### src/rtl/tt_sweep_pkg.sv
// Shared types and helpers for the truth-table sweep controller.
// Holds the sequencer state encoding and legal parameter ranges.
package tt_sweep_pkg;

  typedef enum logic [1:0] {
    ST_IDLE   = 2'd0,
    ST_SETTLE = 2'd1,
    ST_SAMPLE = 2'd2,
    ST_DONE   = 2'd3
  } state_e;

  localparam int unsigned N_IN_MIN   = 1;
  localparam int unsigned N_IN_MAX   = 6;
  localparam int unsigned SETTLE_MIN = 0;
  localparam int unsigned SETTLE_MAX = 15;

  // Truth-table width for an n-input function.
  function automatic int unsigned tt_w(input int unsigned n);
    return 32'd1 << n;
  endfunction

endpackage

### src/rtl/tt_settle_timer.sv
// Settle-delay counter: loads SETTLE, counts down while enabled,
// and flags zero combinationally so the FSM can leave SETTLE on time.
module tt_settle_timer #(
  parameter int unsigned SETTLE = 2
) (
  input  logic clk,
  input  logic rst,
  input  logic load,
  input  logic dec,
  output logic zero_c
);

  localparam int unsigned CNT_W = (SETTLE < 1) ? 1 : $clog2(SETTLE + 1);

  logic [CNT_W-1:0] cnt;

  always_ff @(posedge clk or posedge rst) begin
    if (rst) begin
      cnt <= '0;
    end else if (load) begin
      cnt <= CNT_W'(SETTLE);
    end else if (dec && (cnt != '0)) begin
      cnt <= cnt - CNT_W'(1);
    end
  end

  assign zero_c = (cnt == '0);

endmodule

### src/rtl/tt_sweep_ctrl.sv
// Exhaustive sweep sequencer: drives every input vector of a gate netlist,
// packs the sampled outputs into a truth table and compares it to an expected one.
module tt_sweep_ctrl
  import tt_sweep_pkg::*;
#(
  parameter int unsigned N_IN   = 4,
  parameter int unsigned SETTLE = 2
) (
  input  logic                    clk,
  input  logic                    rst,
  input  logic                    start,
  input  logic                    abort,
  input  logic [tt_w(N_IN)-1:0]   exp_tt,
  output logic [N_IN-1:0]         dut_in,
  input  logic                    dut_out,
  output logic                    busy,
  output logic                    done,
  output logic [tt_w(N_IN)-1:0]   tt,
  output logic                    tt_valid,
  output logic                    match
);

  localparam int unsigned TT_W  = tt_w(N_IN);
  localparam int unsigned IDX_W = N_IN + 1;

  state_e            state, state_n;
  logic [IDX_W-1:0]  idx, idx_n;
  logic [N_IN-1:0]   dut_in_n;
  logic [TT_W-1:0]   tt_n, exp_q, exp_n;
  logic              tt_valid_n, match_n, busy_n, done_n;
  logic              timer_load, settle_zero_c;

  tt_settle_timer #(.SETTLE(SETTLE)) u_timer (
    .clk    (clk),
    .rst    (rst),
    .load   (timer_load),
    .dec    (state == ST_SETTLE),
    .zero_c (settle_zero_c)
  );

  always_ff @(posedge clk or posedge rst) begin
    if (rst) begin
      state    <= ST_IDLE;
      idx      <= '0;
      dut_in   <= '0;
      tt       <= '0;
      exp_q    <= '0;
      tt_valid <= 1'b0;
      match    <= 1'b0;
      busy     <= 1'b0;
      done     <= 1'b0;
    end else begin
      state    <= state_n;
      idx      <= idx_n;
      dut_in   <= dut_in_n;
      tt       <= tt_n;
      exp_q    <= exp_n;
      tt_valid <= tt_valid_n;
      match    <= match_n;
      busy     <= busy_n;
      done     <= done_n;
    end
  end

  // Next-state and next-register values; abort beats start and sampling.
  always_comb begin
    state_n    = state;
    idx_n      = idx;
    dut_in_n   = dut_in;
    tt_n       = tt;
    exp_n      = exp_q;
    tt_valid_n = tt_valid;
    match_n    = match;
    timer_load = 1'b0;

    case (state)
      ST_IDLE: begin
        if (start && !abort) begin
          idx_n      = '0;
          dut_in_n   = '0;
          timer_load = 1'b1;
          exp_n      = exp_tt;
          tt_n       = '0;
          tt_valid_n = 1'b0;
          match_n    = 1'b0;
          state_n    = ST_SETTLE;
        end
      end
      ST_SETTLE: begin
        if (abort) begin
          dut_in_n = '0;
          state_n  = ST_IDLE;
        end else if (settle_zero_c) begin
          state_n = ST_SAMPLE;
        end
      end
      ST_SAMPLE: begin
        if (abort) begin
          dut_in_n = '0;
          state_n  = ST_IDLE;
        end else begin
          tt_n = {tt[TT_W-2:0], dut_out};
          if (idx == IDX_W'(TT_W - 1)) begin
            state_n = ST_DONE;
          end else begin
            idx_n      = idx + IDX_W'(1);
            dut_in_n   = N_IN'(idx + IDX_W'(1));
            timer_load = 1'b1;
            state_n    = ST_SETTLE;
          end
        end
      end
      ST_DONE: begin
        tt_valid_n = 1'b1;
        match_n    = (tt == exp_q);
        state_n    = ST_IDLE;
      end
      default: state_n = ST_IDLE;
    endcase

    busy_n = (state_n != ST_IDLE);
    done_n = (state_n == ST_DONE);
  end

endmodule

### config.mk
export PLATFORM = ihp-sg13g2
export DESIGN_NAME = tt_sweep_ctrl
export DESIGN_NICKNAME = d
export VERILOG_FILES = /design/src/rtl/tt_sweep_pkg.sv /design/src/rtl/tt_settle_timer.sv /design/src/rtl/tt_sweep_ctrl.sv
export SDC_FILE = /design/constraint.sdc
export NUM_CORES = 1
export LEC_CHECK = 0
export ABC_CLOCK_PERIOD_IN_PS = 1310
export BUFFER_PORTS_ARGS = -buffer_cell sg13g2_buf_1
export CAP_MARGIN = 20
export CORE_MARGIN = 24
export CORE_UTILIZATION = 45
export DETAILED_ROUTE_END_ITERATION = 8
export PLACE_DENSITY = 0.71
export SYNTH_ARGS = -nofsm -noshare
export SYNTH_HDL_FRONTEND = slang
export SYNTH_SLANG_ARGS = --single-unit
### constraint.sdc
create_clock -name clk -period 1.31 [get_ports clk]
set_input_delay 0.1965 -clock clk [delete_from_list [all_inputs] [get_ports clk]]
set_output_delay 0.1965 -clock clk [all_outputs]
set_load 0.05 [all_outputs]
### ihp-sg13g2_excerpts/config.mk
# From ihp-sg13g2/config.mk (excerpt)
# A value set with ?= is a default, which the design's own settings replace.
export DONT_USE_CELLS += \
sg13g2_lgcp_1 \
sg13g2_sighold \
sg13g2_slgcp_1 \
sg13g2_dfrbp_2
export MIN_ROUTING_LAYER    ?= Metal2
export MAX_ROUTING_LAYER    ?= Metal5
### ihp-sg13g2_excerpts/tech.lef
# From ihp-sg13g2/lef/sg13g2_tech.lef (excerpt)
LAYER Metal2
  TYPE ROUTING ;
  DIRECTION VERTICAL ;
  PITCH 0.48 ;
  WIDTH 0.20 ;
END Metal2
LAYER Metal3
  TYPE ROUTING ;
  DIRECTION HORIZONTAL ;
  PITCH 0.42 ;
  WIDTH 0.20 ;
END Metal3
LAYER Metal4
  TYPE ROUTING ;
  DIRECTION VERTICAL ;
  PITCH 0.48 ;
  WIDTH 0.20 ;
END Metal4
LAYER Metal5
  TYPE ROUTING ;
  DIRECTION HORIZONTAL ;
  PITCH 0.42 ;
  WIDTH 0.20 ;
END Metal5
# From ihp-sg13g2/lef/sg13g2_stdcell.lef (excerpt)
SITE CoreSite
  CLASS CORE ;
  SIZE 0.48 BY 3.78 ;
END CoreSite
### ihp-sg13g2_excerpts/setRC.tcl
# From ihp-sg13g2/setRC.tcl (excerpt)
# kohm/um and pF/um, for estimates until the routed wires are extracted.
set_layer_rc -layer Metal2 -resistance 2.53519E-03 -capacitance 1.69121E-04
set_layer_rc -layer Metal3 -resistance 1.54329E-03 -capacitance 1.82832E-04
set_layer_rc -layer Metal4 -resistance 6.31424E-04 -capacitance 1.66454E-04
set_layer_rc -layer Metal5 -resistance 6.84051E-04 -capacitance 8.57431E-05
set_wire_rc -signal -resistance 2.07259E-03 -capacitance 1.73072E-04
set_wire_rc -clock -resistance 2.48603E-03 -capacitance 1.44812E-04
### ihp-sg13g2_excerpts/cells.lib
/* Parts of the Liberty data used for synthesis and timing (excerpt, values as in the source). It
   holds, for a selection of cell families, the type with the most instances after synthesis of the
   first run. It also covers part of the worst setup path after synthesis of the first run. Some of
   that path's arcs have their delay table, with only the index points near the path's slews and
   loads. Everything else is left out. */
/* ihp-sg13g2/lib/sg13g2_stdcell_typ_1p20V_25C.lib */
library (sg13g2_stdcell_typ_1p20V_25C) {
  delay_model : table_lookup;
  capacitive_load_unit (1,pf);
  leakage_power_unit : "1pW";
  time_unit : "1ns";
  voltage_unit : "1V";
  nom_temperature : 25;
  nom_voltage : 1.2;
  operating_conditions (sg13g2_stdcell_typ_1p20V_25C) {
    process : 1;
    temperature : 25;
    voltage : 1.2;
  }
  lu_table_template (TIMING_DELAY_7x7ds1) {
    variable_1 : input_net_transition;
    variable_2 : total_output_net_capacitance;
  }
  cell (sg13g2_dfrbpq_1) {
    area : 48.9888;
    cell_leakage_power : 510.516;
    pin (Q) {
      direction : "output";
      function : "IQ";
      max_capacitance : 0.3;
    }
    pin (CLK) {
      direction : "input";
      capacitance : 0.00276968;
    }
    pin (D) {
      direction : "input";
      capacitance : 0.00141962;
    }
    pin (RESET_B) {
      direction : "input";
      capacitance : 0.00508666;
    }
    ff (IQ,IQN) {
      clear : "RESET_B'";
      clocked_on : "CLK";
      next_state : "D";
    }
  }
  cell (sg13g2_mux2_1) {
    area : 18.144;
    cell_leakage_power : 246.339;
    pin (X) {
      direction : "output";
      function : "(!S*A0)+(S*A1)";
      max_capacitance : 0.3;
    }
    pin (A0) {
      direction : "input";
      capacitance : 0.00278055;
    }
    pin (A1) {
      direction : "input";
      capacitance : 0.00288461;
    }
    pin (S) {
      direction : "input";
      capacitance : 0.00505031;
    }
  }
  cell (sg13g2_nand2_1) {
    area : 7.2576;
    cell_leakage_power : 81.2456;
    pin (Y) {
      direction : "output";
      function : "!(A*B)";
      max_capacitance : 0.3;
    }
    pin (A) {
      direction : "input";
      capacitance : 0.00288593;
    }
    pin (B) {
      direction : "input";
      capacitance : 0.00297812;
    }
  }
  cell (sg13g2_nand4_1) {
    area : 10.8864;
    pin (Y) {
      direction : "output";
      function : "!(A*B*C*D)";
      max_capacitance : 0.3;
      timing () {
        related_pin : "C";
        timing_sense : negative_unate;
        timing_type : combinational;
        cell_fall (TIMING_DELAY_7x7ds1) {
          index_1 ("0.0966, 0.174");
          index_2 ("0.001, 0.0234");
          values ( \
            "0.10484, 0.287102", \
            "0.122763, 0.31317" \
          );
        }
      }
    }
    pin (A) {
      direction : "input";
      capacitance : 0.00287103;
    }
    pin (B) {
      direction : "input";
      capacitance : 0.00301034;
    }
    pin (C) {
      direction : "input";
      capacitance : 0.00302907;
    }
    pin (D) {
      direction : "input";
      capacitance : 0.00299934;
    }
  }
  cell (sg13g2_nor4_1) {
    area : 10.8864;
    pin (Y) {
      direction : "output";
      function : "!(A+B+C+D)";
      max_capacitance : 0.3;
      timing () {
        related_pin : "A";
        timing_sense : negative_unate;
        timing_type : combinational;
        cell_rise (TIMING_DELAY_7x7ds1) {
          index_1 ("0.0186, 0.0966, 0.174");
          index_2 ("0.001, 0.0234, 0.039");
          values ( \
            "0.11587, 0.382602, 0.56597", \
            "0.141161, 0.408673, 0.592505", \
            "0.158012, 0.427982, 0.612178" \
          );
        }
      }
    }
    pin (A) {
      direction : "input";
      capacitance : 0.00298675;
    }
    pin (B) {
      direction : "input";
      capacitance : 0.003003;
    }
    pin (C) {
      direction : "input";
      capacitance : 0.00297233;
    }
    pin (D) {
      direction : "input";
      capacitance : 0.00283259;
    }
  }
  cell (sg13g2_o21ai_1) {
    area : 9.072;
    cell_leakage_power : 126.64;
    pin (Y) {
      direction : "output";
      function : "!((A1+A2)*B1)";
      max_capacitance : 0.3;
      timing () {
        related_pin : "A2";
        timing_sense : negative_unate;
        timing_type : combinational;
        cell_rise (TIMING_DELAY_7x7ds1) {
          index_1 ("0.0186, 0.0966");
          index_2 ("0.001, 0.0234, 0.039");
          values ( \
            "0.0584838, 0.216364, 0.323736", \
            "0.0878974, 0.251992, 0.359716" \
          );
        }
      }
    }
    pin (A1) {
      direction : "input";
      capacitance : 0.00337155;
    }
    pin (A2) {
      direction : "input";
      capacitance : 0.0033406;
    }
    pin (B1) {
      direction : "input";
      capacitance : 0.00320963;
    }
  }
  cell (sg13g2_xor2_1) {
    area : 14.5152;
    pin (X) {
      direction : "output";
      function : "(A^B)";
      max_capacitance : 0.3;
      timing () {
        related_pin : "B";
        timing_sense : non_unate;
        timing_type : combinational;
        cell_fall (TIMING_DELAY_7x7ds1) {
          index_1 ("0.174, 0.3294");
          index_2 ("0.001, 0.0234");
          values ( \
            "0.0867431, 0.213214", \
            "0.112062, 0.271723" \
          );
        }
      }
    }
    pin (A) {
      direction : "input";
      capacitance : 0.00574527;
    }
    pin (B) {
      direction : "input";
      capacitance : 0.00513561;
    }
  }
}
# Word-level counts from Yosys, hierarchy flattened
# Cells that the tools add are included.
# word_totals
ff_bits,49
input_bits,21
n_memories,0
ram_bits,0
romBits,0
latchBits,0
# classes
bitwise_logic,0
n_div,0
n_addsub,2
multipliers,0
n_eq_ne,11
mux,27
n_lt_le_gt_ge,0
n_shift,0
reduce_logical,16
# ops
cell,n
2-to-1 mux 16 bit,2
one-hot mux 16 bit (2 select lines),1
equality test 16 bit,1
2-to-1 mux 4 bit,4
2-to-1 mux 5 bit,3
2-to-1 mux 2 bit,7
one-hot mux 4 bit (3 select lines),1
one-hot mux 5 bit (2 select lines),1
nonzero test 2 bit,5
"!= test 2 bit, second input constant",4
one-hot mux 2 bit (4 select lines),1
AND reduction 4 bit,2
"equality test 2 bit, second input constant",3
one-hot mux 1 bit (2 select lines),3
"adder 5 x 1 -> 5 bit, second input constant",1
"equality test 5 x 4 -> 1 bit, second input constant",1
logical NOT 2 bit,2
2-to-1 mux 1 bit,4
AND reduction 2 bit,2
"!= test 3 bit, second input constant",1
AND reduction 3 bit,1
nonzero test 3 bit,1
"equality test 2 x 1 -> 1 bit, second input constant",1
logical AND 1 bit,2
other kinds (2),2

# Logic depth before layout (Yosys ltp)
# Gate-level depths: netlist of the first run.
# depth
depth_word,5
ltp_mapped,7
depth_no_buf,4

# Cells and area by module
# Synthesis of the first run repeated with hierarchy kept, for this count alone.
# hier_totals
hier_cells,201
area_unflattened_um2,4040.6
# modules_own_cells
module,seq_area_each_um2,area_each_um2,cells_per_inst,instances
tt_sweep_ctrl,2302.5,3877.3,192,1
tt_settle_timer,98.0,163.3,9,1

# Worst setup path before layout of the first run
# No wires, ideal clock.
# synth_timing
kind,reg-to-reg
from,register tt[13]
to,register match
required_ns,1.181
period_less_slack_ns,0.935
path_buffers,0
t_arrival_ns,0.806
setup_ns,0.129
stages_incl_launch_ff,5
slack_ns,0.375
path_cell_list,dfrbpq_1 > xor2_1 > nor4_1 > nand4_1 > o21ai_1
# synth_via
elab_chain_cells,2
# synth_rtl
item,line_no,text
from (decl),tt_sweep_ctrl.sv:18,"output logic [tt_w(N_IN)-1:0] tt,"
from (signal assigned),tt_sweep_ctrl.sv:56,tt <= tt_n;
equality test 16 bit,tt_sweep_ctrl.sv:115,match_n = (tt == exp_q);
one-hot mux 1 bit (2 select lines),tt_sweep_ctrl.sv:76,case (state)
to (signal assigned),tt_sweep_ctrl.sv:59,match <= match_n;
to (decl),tt_sweep_ctrl.sv:20,output logic match
# No other way between the ends.
# A chain may end at the register's enable or synchronous reset.

# Worst setup path after layout of the first run
# layout_timing
from,register state[1]
to,register tt[2]
# layout_via
elab_chain_cells,3
word_cells_on_any_way,7
classes_between,eq/ne: 3; mux: 1; reduce/logical: 3
# layout_rtl
item,line_no,text
from (decl),tt_sweep_ctrl.sv:26,"state_e state, state_n;"
from (signal assigned),tt_sweep_ctrl.sv:53,state <= state_n;
equality test 2 bit / logical NOT 2 bit (equally long branches),tt_sweep_ctrl.sv:76,
!= test 2 bit (no line) / nonzero test 2 bit (equally long branches),-,
AND reduction 3 bit (no line),-,
# Parallel ways exist; a longest one is shown, timed or not.

# Use of the excerpt's cells after synthesis of the first run
# synth_cell_usage
cell,n,area_um2
dfrbpq_1,49,2400.5
nand2_1,39,283.0
o21ai_1,23,208.7
mux2_1,17,308.4
xor2_1,15,217.7
nor4_1,3,32.7
nand4_1,2,21.8
types not in the excerpt (20),65,662.2
all cells,213,4134.9

# Cell delays on the worst setup path before layout of the first run
# No wires, ideal clock.
# synth_path_start
kind,reg-to-reg
launch_clock_arrival_ns,0.0000
# synth_path_arcs
cell,arc,edge_in_out,in_slew_ns,load_cap_pF,cell_delay_ns
dfrbpq_1,CLK->Q,rise->rise,0.0000,0.0611,0.3173
xor2_1,B->X,rise->fall,0.2541,0.0030,0.1128
nor4_1,A->Y,fall->rise,0.0782,0.0031,0.1607
nand4_1,C->Y,rise->fall,0.1199,0.0032,0.1280
o21ai_1,A2->Y,fall->rise,0.0875,0.0014,0.0874
# synth_capture
t_arrival_ns,0.8062
required_ns,1.1808
slack_ns,0.3746

==> flow_summary.toml, run 1 <==
[run_status]
status = "completed"

[drt]
postRouteAntennaNets = 0
vias = 1668
metal4WireLength_microns = 190
wl_per_cell_microns = 25.99
drt_first_pass_iters = 4
drt_iter0_drc = 96
wl_metal2_microns = 3986
routed_wl_microns = 7356
wl_metal3_microns = 3179
vias_per_cell = 5.894
drc = 0

[power]
seqPwrFrac_pct = 69.6
p_int_w = 0.002784
peakVddDrop_uv = 6319
combPwrFrac_pct = 12.8
total_leakage_power_nw = 272.7
power.density_mw_per_mm2 = 737.7
p_switching_w = 0.0006410
clockPowerShare_pct = 17.7
switching_share_pct = 18.72

[timing]
tightest_slew_ps = 272.3
fmax_mhz = 892.3
drv_fanout = 0
slew_headroom_pct = 89.14
hold_viol_final = 0
drv_slew = 0
setup_tns_ps = 0
finClkSkew_ps = 7.122
rsz0062_at_grt = "false"
min_period_ps = 1121
finalSetupViolCount = 0
timing.final.crit_share_pct = 85.55

[final_layout]
syn2layout_area_growth_pct = 12.29
finalNetCount = 299
layout-drive-gt1-share_pct = 6.714
final_common_cell = "buf_1"
num-fill-cells = 483
fin_cells = 283
final_cell_mix = "buf_1 (61), dfrbpq_1 (49), nand2_1 (39)"
antennaDiodeCount = 0

[clock_tree]
cts_hold_buf = 0
clkLatencyLatePin_ps = 230
cts.path.max_buffers = 2
clkSinkCount = 49
postCtsSetupRepairBufs = 0
post_cts_resized = 0
cts-root-buf = "buf_4"
cts_tree = "done"
numCtsBuffers = 9
cts.reportedPaths.clkPinSlew_ps = 50
htreeDepth = 3

[synth]
synth_top_area_share_pct = 58.05
yosysTopAreaCell = "dfrbpq_1"
syn_avg_cell_area_sq_um = 19.41
ys_types = 27
synthTopCellsByArea = "dfrbpq_1 (58%), mux2_1 (7.5%), nand2_1 (6.8%), xor2_1 (5.3%), o21ai_1 (5.0%)"
seq_area_frac_synth_pct = 58.05
synth_nets = 234
ys_seq_elements = 49
ys_warn_count = 1
synth_area_sq_mm = 0.004135
synthCells = 213

[critical_path]
worstSetupEndpointType = "register"
slowest_stage = "nand2b_1"
crit_fanout = 8
slowest_delay_ps = 240
cp_cell_sequence = "buf_1, nor2_2, nand2b_1, buf_1, o21ai_1"
critPathMostFrequentCell = "buf_1"
criticalPathCategory = "reg2reg"
critical_path_arrival_ps = 1220
cp-start-kind = "register"
worstPathRequired_ps = 1410
r2r_setup_slack_ps = 190

[floorplanning]
tap_cells = 0
die_area_sq_mm = 0.02070
rows = 24
coreArea_sq_mm = 0.008666
die_h_microns = 143.9
dieWidth_microns = 143.9
initial_core_util_pct = 47.72
pin_count = 45

[min_path]
min_path_type = "in2reg"

[global_routing]
antenna_found_initial = 0
grt_pass1_vias = 1694
grt_max_degree = 9
grt-ovfl-total = 0
grt_pass1_wl_microns = 11380
track_usage_pct = 5.093

[placed_design]
io_buffers = 44
dp_hpwl_microns = 5762
dp.cells = 267
place_congestion = 0.4786

[flow_run]
drv_cap = 0
==> synth_stat cells, drive strengths merged <==
master / number
inv: 6
xnor2: 3
xor2: 15
nor2b: 7
nand2: 41
buf: 10
nand3: 3
a21oi: 5
nor2: 8
dfrbpq: 49
a22oi: 2
nand2b: 5
o21ai: 23
or2: 3
nor3: 2
a21o: 7
nand4: 2
and2: 1
and3: 1
mux2: 17
nor4: 3
==> worst paths after layout <==
check,from,to,depth (start not counted)
worst max-delay path,state[1]$_DFF_PP0_,tt[2]$_DFFE_PP0P_,5
min in group asynchronous,rst,busy$_DFF_PP0_,2
max in group asynchronous,rst,tt[11]$_DFFE_PP0P_,4
worst max register to register,state[1]$_DFF_PP0_,tt[2]$_DFFE_PP0P_,5
worst min register to register,idx[4]$_DFFE_PP0P_,idx[4]$_DFFE_PP0P_,2
worst min-delay path,dut_out,tt[0]$_DFFE_PP0P_,3
==> critical path, delay by kind of cell, from the launching register on <==
| kind | cells | cell delay [ps] |
|---|---|---|
| buf+inv | 2 | 350 |
| simple gates | 2 | 320 |
| compound gates | 1 | 120 |
| flops | 1 | 190 |
==> layer usage <==
| metal | global-route usage, % | vias to the layer above | share of wire [%] |
|---|---|---|---|
| Metal1 | - | 889 | - |
| Metal2 | 13.17 | 754 | 54 |
| Metal3 | 7.832 | 25 | 43 |
| Metal4 | 0 | 0 | 2.6 |
| Metal5 | 0 | - | 0 |
==> kinds of logic (layout without fill, tap and decap cells) <==
| logic type | Yosys count | after routing | synth area share, % |
|---|---|---|---|
| AND/OR/NAND/NOR | 76 | 76 | 15.40 |
| flip-flops | 49 | 49 | 58.05 |
| AO/OA/AOI/OAI | 37 | 37 | 8.818 |
| XOR/XNOR | 18 | 18 | 6.319 |
| multiplexers | 17 | 17 | 7.460 |
| buffers and inverters | 16 | 86 | 3.949 |
==> final cells by class <==
cell class,count,area [sq um],area share [%]
sequential,49,2400,51.70
multi-input combinational,148,1571,33.84
timing repair buffer,64,469.9,10.12
clock buffer,9,130.6,2.814
clock inverter,7,38.10,0.8206
inverter,6,32.66,0.7034
==> power by group through the flow <==
stage                     Clock (W)  Combinational (W)  Sequential [W]
after floorplan                   0           0.000323         0.00242
final                      0.000605           0.000437         0.00238
after detailed placement          0           0.000436         0.00241
after CTS                  0.000619           0.000443         0.00239
after global placement            0           0.000424         0.00241
after global routing       0.000675           0.000481         0.00241
==> stage by stage <==
stage | total power (W) | worst slack (ps) | util (%) | hold WS, ps | instance area (sq um)
after floorplan | 0.002744 | 48.89 | - | 255.9 | 4135
after CTS | 0.003447 | 178.1 | 53.58 | 134.8 | 4643
after global placement | 0.002836 | 221.0 | 51.63 | 292.4 | 4474
after global routing | 0.003561 | 109.3 | 53.58 | 125.2 | 4643
final | 0.003425 | 189.3 | 53.58 | 140.1 | 4643
after detailed placement | 0.002850 | 184.6 | 51.63 | 289.2 | 4474
==> flip-flops by register name (all words and copies together), names as in the netlist <==
name,count
done,1
busy,1
match,1
dut_in,4
exp_q,16
state,2
tt,16
tt_valid,1
idx,5
u_timer.cnt,2
No activity file was read; power rests on OpenSTA's default activity.
==> run 2, diff against run 1 <==
--- a/config.mk
+++ b/config.mk
@@ -14,4 +14,5 @@
 export PLACE_DENSITY = 0.71
 export SYNTH_ARGS = -nofsm -noshare
 export SYNTH_HDL_FRONTEND = slang
+export SYNTH_HIERARCHICAL = 1
 export SYNTH_SLANG_ARGS = --single-unit
==> run 2 against run 1 <==
Compared with the run above:
- worst setup slack improved by 29 ps
- first-iteration DRC count shrank 25%
- largest cell class unchanged
- utilization down 0.091 points
- via count decreased by 9.1%
- global-route usage up 0.11 points
- register-to-register slack improved by 30 ps
- critical path type unchanged
- critical endpoint is now tt[7]$_DFFE_PP0P_
- largest power group unchanged
- sequential share of layout area increased by 0.61 points
==> flow_summary.toml, run 2 <==
[critical_path]
worstSetupEndpointType = "register"
worstPathRequired_ps = 1420
critical_path_arrival_ps = 1200
crit_fanout = 8
cp_cell_sequence = "o21ai_1, buf_8, buf_2, nand2_1, o21ai_1"
criticalPathCategory = "reg2reg"
cp-start-kind = "register"
critPathMostFrequentCell = "o21ai_1"
slowest_stage = "o21ai_1"
slowest_delay_ps = 320

[timing]
drv_fanout = 0
fmax_mhz = 915.8
finClkSkew_ps = 2.786
timing.final.crit_share_pct = 83.35
rsz0062_at_grt = "false"
slew_headroom_pct = 86.33
tightest_slew_ps = 342.7
hold_slack_ps = 134.7
min_period_ps = 1092
hold_viol_final = 0
drv_slew = 0
setup_tns_ps = 0
finalSetupViolCount = 0

[drt]
vias_per_cell = 5.577
wl_per_cell_microns = 25.32
postRouteAntennaNets = 0
vias = 1517
drc = 0
drt_first_pass_iters = 4
metal4WireLength_microns = 22
wl_metal3_microns = 3167
routed_wl_microns = 6888
wl_metal2_microns = 3697
drt_iter0_drc = 72

[flow_run]
drv_cap = 0

[power]
total_leakage_power_nw = 270.7
power.density_mw_per_mm2 = 777.3
peakVddDrop_uv = 4001

[global_routing]
track_usage_pct = 5.200
grt_max_degree = 9
grt_pass1_wl_microns = 11300
grt_pass1_vias = 1746
antenna_found_initial = 0
grt-ovfl-total = 0

[placed_design]
dp_hpwl_microns = 5528
io_buffers = 44
place_congestion = 0.4781

[floorplanning]
initial_core_util_pct = 47.10
dieWidth_microns = 142.8
coreArea_sq_mm = 0.008578
die_h_microns = 142.8
tap_cells = 0
rows = 24
die_area_sq_mm = 0.02038
pin_count = 45

[min_path]
min_path_type = "in2reg"

[synth]
synth_area_sq_mm = 0.004041
ys_warn_count = 4
ys.flop_type = "dfrbpq_1"
synth_top_area_share_pct = 59.41
ys_seq_elements = 49
yosysTopAreaCell = "dfrbpq_1"
ys_types = 26
synth_most_common_cell = "dfrbpq_1"
synth_common_cells = "dfrbpq_1 (49), nand2_1 (37), o21ai_1 (18), xor2_1 (16), a21o_1 (9)"
synthCells = 201
syn_avg_cell_area_sq_um = 20.10
synthTopCellsByArea = "dfrbpq_1 (59%), nand2_1 (6.6%), xor2_1 (5.7%), o21ai_1 (4.0%), mux2_2 (4.0%)"
synth_nets = 222
seq_area_frac_synth_pct = 59.41

[clock_tree]
postCtsSetupRepairBufs = 0
clkLatencyLatePin_ps = 230
cts_tree = "done"
post_cts_resized = 0
cts.reportedPaths.clkPinSlew_ps = 50
clkSinkCount = 49
htreeDepth = 3
cts_hold_buf = 0
cts-root-buf = "buf_4"
cts.path.max_buffers = 2
numCtsBuffers = 9

[final_layout]
final_common_cell = "buf_1"
syn2layout_area_growth_pct = 13.56
antennaDiodeCount = 0
layout-drive-gt1-share_pct = 10.29
final_cell_mix = "buf_1 (53), dfrbpq_1 (49), nand2_1 (37)"
finalNetCount = 288
reg_top3 = "exp_q (16), tt (16), idx (5)"
num-fill-cells = 478
finish.utilization_pct = 53.49

[run_status]
status = "completed"
==> run 2: cell count changes in the layout (fill, tap and decap cells not counted), moves of 3 or more <==
cell | before | now
o21ai_1 | 23 | 18
buf_1 | 61 | 53
mux2_2 | 0 | 8
mux2_1 | 17 | 8
nor2b_2 | 3 | 0
buf_2 | 3 | 9
and2_1 | 1 | 4
==> run 2: metal layers <==
layer | track usage [%] | vias to the layer above | part of all wire, %
Metal5 | 0 | - | 0
Metal4 | 0 | 0 | 0.32
Metal3 | 8.189 | 6 | 46
Metal2 | 13.18 | 657 | 54
Metal1 | - | 854 | -
==> run 2: critical path, delay by kind of cell (launching register included) <==
family	cells	cell delay, ps
flip-flops	1	240
AND/OR/NAND/NOR	1	70
AO/OA/AOI/OAI	2	360
buffers and inverters	2	290
==> run 2: layout make-up <==
| cell class | instances | area (sq um) | share of cell area, % |
|---|---|---|---|
| Sequential cell | 49 | 2400 | 52.31 |
| Multi-Input combinational cell | 137 | 1491 | 32.50 |
| Inverter | 7 | 38.10 | 0.8304 |
| Clock buffer | 9 | 130.6 | 2.847 |
| Clock inverter | 7 | 38.10 | 0.8304 |
| Timing Repair Buffer | 63 | 489.9 | 10.68 |
==> run 2: power breakdown <==
group / internal (W) / total [W] / switching [W]
registers: 0.00235 / 0.00246 / 0.000117
clock network: 0.000269 / 0.000598 / 0.000329
logic: 0.000278 / 0.000503 / 0.000226
==> run 2: kinds of logic after synthesis <==
family	Yosys count	share of synthesized area [%]
muxes	16	7.544
buffers and inverters	15	3.682
and+or+nand+nor	68	13.88
xor gates and xnor gates	19	6.825
AOI/OAI and AO/OA	34	8.665
DFF	49	59.41
==> run 2: final timing paths <==
path                                         start  slack [ps]  cells after the start                    endpoint
worst max-delay path            state[1]$_DFF_PP0_         220                      5           tt[7]$_DFFE_PP0P_
worst min-delay path                       dut_out         130                      3           tt[0]$_DFFE_PP0P_
worst max register to register  state[1]$_DFF_PP0_         220                      5           tt[7]$_DFFE_PP0P_
worst min register to register  idx[4]$_DFFE_PP0P_         280                      1          idx[4]$_DFFE_PP0P_
max in group asynchronous                      rst         630                      4          tt[10]$_DFFE_PP0P_
min in group asynchronous                      rst         180                      2  u_timer/cnt[1]$_DFFE_PP0P_
==> run 2: per-stage QoR <==
stage / std cells / total power [W] / instance area (sq um) / worst slack [ps]
after global routing: 272 / 0.003725 / 4589 / 82.39
after detailed placement: 256 / 0.003002 / 4420 / 135.4
final: 272 / 0.003567 / 4589 / 218.1
after floorplan: 201 / 0.002876 / 4041 / 84.50
after CTS: 272 / 0.003594 / 4589 / 195.7
after global placement: 256 / 0.002980 / 4420 / 175.9
==> run 3, diff against run 2 <==
--- a/config.mk
+++ b/config.mk
@@ -5,13 +5,13 @@
 export SDC_FILE = /design/constraint.sdc
 export NUM_CORES = 1
 export LEC_CHECK = 0
-export ABC_CLOCK_PERIOD_IN_PS = 1310
+export ABC_CLOCK_PERIOD_IN_PS = 1100
 export BUFFER_PORTS_ARGS = -buffer_cell sg13g2_buf_1
 export CAP_MARGIN = 20
 export CORE_MARGIN = 24
 export CORE_UTILIZATION = 45
 export DETAILED_ROUTE_END_ITERATION = 8
-export PLACE_DENSITY = 0.71
+export PLACE_DENSITY = 0.68
 export SYNTH_ARGS = -nofsm -noshare
 export SYNTH_HDL_FRONTEND = slang
 export SYNTH_HIERARCHICAL = 1
==> constraint.sdc (replaced) <==
create_clock -name clk -period 1.1 [get_ports clk]
set_input_delay 0.165 -clock clk [delete_from_list [all_inputs] [get_ports clk]]
set_output_delay 0.165 -clock clk [all_outputs]
set_load 0.05 [all_outputs]
==> run 3 against run 2 <==
Compared with the run above:
- die area unchanged
- first-iteration DRC count increased by 14%
- sequential power increased by 19%
- design area increased by 2.8%
- count of clock-buffer cells in the layout unchanged
- register-to-register slack got worse by 120 ps
- global-route usage decreased by 0.42 points
- non-clock buffer count increased by 5
- maximum frequency increased by 8.8%
- worst setup slack got worse by 120 ps
- flip-flop and latch count unchanged
- critical path depth decreased by 1
==> flow_summary.toml, run 3 (synthesis gave the netlist of run 2 again) <==
[global_routing]
grt_pass1_vias = 1654
grt_max_degree = 9
grt-ovfl-total = 0
track_usage_pct = 4.783
antenna_found_initial = 0
grt_pass1_wl_microns = 10590

[critical_path]
cp-start-kind = "register"
r2r_setup_slack_ps = 100
worstSetupEndpointType = "register"
criticalPathCategory = "reg2reg"
crit_fanout = 4
worstPathRequired_ps = 1200
critical_path_arrival_ps = 1100

[power]
peakVddDrop_uv = 5437
p_int_w = 0.003483
power.density_mw_per_mm2 = 910.9
p_switching_w = 0.0008120
seqPwrFrac_pct = 68.3
total_leakage_power_nw = 263.6
combPwrFrac_pct = 15.0
clockPowerShare_pct = 16.7
switching_share_pct = 18.90

[drt]
wl_per_cell_microns = 23.80
postRouteAntennaNets = 0
vias = 1527
drc = 0
routed_wl_microns = 6592
drt_first_pass_iters = 4
drt_iter0_drc = 82
vias_per_cell = 5.513

[flow_run]
drv_cap = 0

[timing]
rsz0062_at_grt = "false"
fin_ws_ps = 96.37
min_period_ps = 1004
drv_fanout = 0
hold_viol_final = 0
drv_slew = 0
finalSetupViolCount = 0
finClkSkew_ps = 6.700
hold_slack_ps = 95.43
slew_headroom_pct = 89.50
timing.final.crit_share_pct = 91.24
tightest_slew_ps = 263.2
setup_tns_ps = 0
fmax_mhz = 996.4

[placed_design]
dp_hpwl_microns = 5264
place_congestion = 0.4654
dp_slack_ps = 56.76
io_buffers = 44

[final_layout]
syn2layout_area_growth_pct = 16.70
final_cell_mix = "buf_1 (55), dfrbpq_1 (49), nand2_1 (37)"
finalNetCount = 293
final_common_cell = "buf_1"
reg_top3 = "exp_q (16), tt (16), idx (5)"
layout-drive-gt1-share_pct = 12.27
antennaDiodeCount = 0

[floorplanning]
dieWidth_microns = 142.8
pin_count = 45
tap_cells = 0
rows = 24
coreArea_sq_mm = 0.008578
die_area_sq_mm = 0.02038
initial_core_util_pct = 47.10
die_h_microns = 142.8

[run_status]
status = "completed"

[clock_tree]
cts.path.max_buffers = 2
numCtsBuffers = 9
cts.reportedPaths.clkPinSlew_ps = 50
clkSinkCount = 49
clkLatencyLatePin_ps = 230
cts_hold_buf = 0
cts-root-buf = "buf_4"
htreeDepth = 3
cts_tree = "done"

[min_path]
min_path_type = "in2reg"
[run 3: repair_timing]
action,in CTS,in global routing
setup endpoints to repair,0,13
setup buffers,0,1
endpoints found under the hold margin,0,0
resized for setup,0,2
[run 3: power by group through the flow]
stage	sequential, W	clock, W	combinational (W)
finish	0.00293	0.000718	0.000644
global route	0.00296	0.000815	0.000707
CTS	0.00294	0.000736	0.000632
detailed placement	0.00297	0	0.000629
global placement	0.00297	0	0.000620
floorplan	0.00297	0	0.000455
[run 3: worst max-delay path, cell delays in order (launching register included)]
cell	delay (ps)
dfrbpq_1	220
xor2_1	130
nor4_1	240
nand4_1	180
o21ai_1	100
[run 3: path summary, 6_finish.rpt]
check	start	to	cells past startpoint
setup / recovery	tt[8]$_DFFE_PP0P_	match$_DFFE_PP0P_	4
hold / removal	dut_out	tt[0]$_DFFE_PP0P_	3
setup reg to reg	tt[8]$_DFFE_PP0P_	match$_DFFE_PP0P_	4
hold reg to reg	idx[4]$_DFFE_PP0P_	idx[4]$_DFFE_PP0P_	1
max in group asynchronous	rst	tt[7]$_DFFE_PP0P_	4
min in group asynchronous	rst	u_timer/cnt[0]$_DFFE_PP0P_	2
[run 3: final cells by class]
type | instances | area (sq um)
Clock buffer | 9 | 130.6
Inverter | 7 | 39.92
Sequential cell | 49 | 2400
Clock inverter | 7 | 38.10
Multi-Input combinational cell | 137 | 1506
Timing Repair Buffer | 68 | 600.6
Fill cell | 477 | 3863
[run 3: per-layer routing]
metal	track usage (%)	routed length (microns)	vias up
Metal1	-	-	864
Metal2	12.13	3516	653
Metal3	7.536	3018	10
Metal4	0	57	0
Metal5	0	0	-
[run 3: metrics by stage]
step                      power [W]  instance area [sq um]  instances  utilization (%)
after floorplan            0.003424                   4042        201                -
after global placement     0.003587                   4523        260            52.73
after detailed placement   0.003603                   4523        260            52.73
after CTS                  0.004307                   4692        276            54.70
after global routing       0.004483                   4716        277            54.97
final                      0.004296                   4716        277            54.97
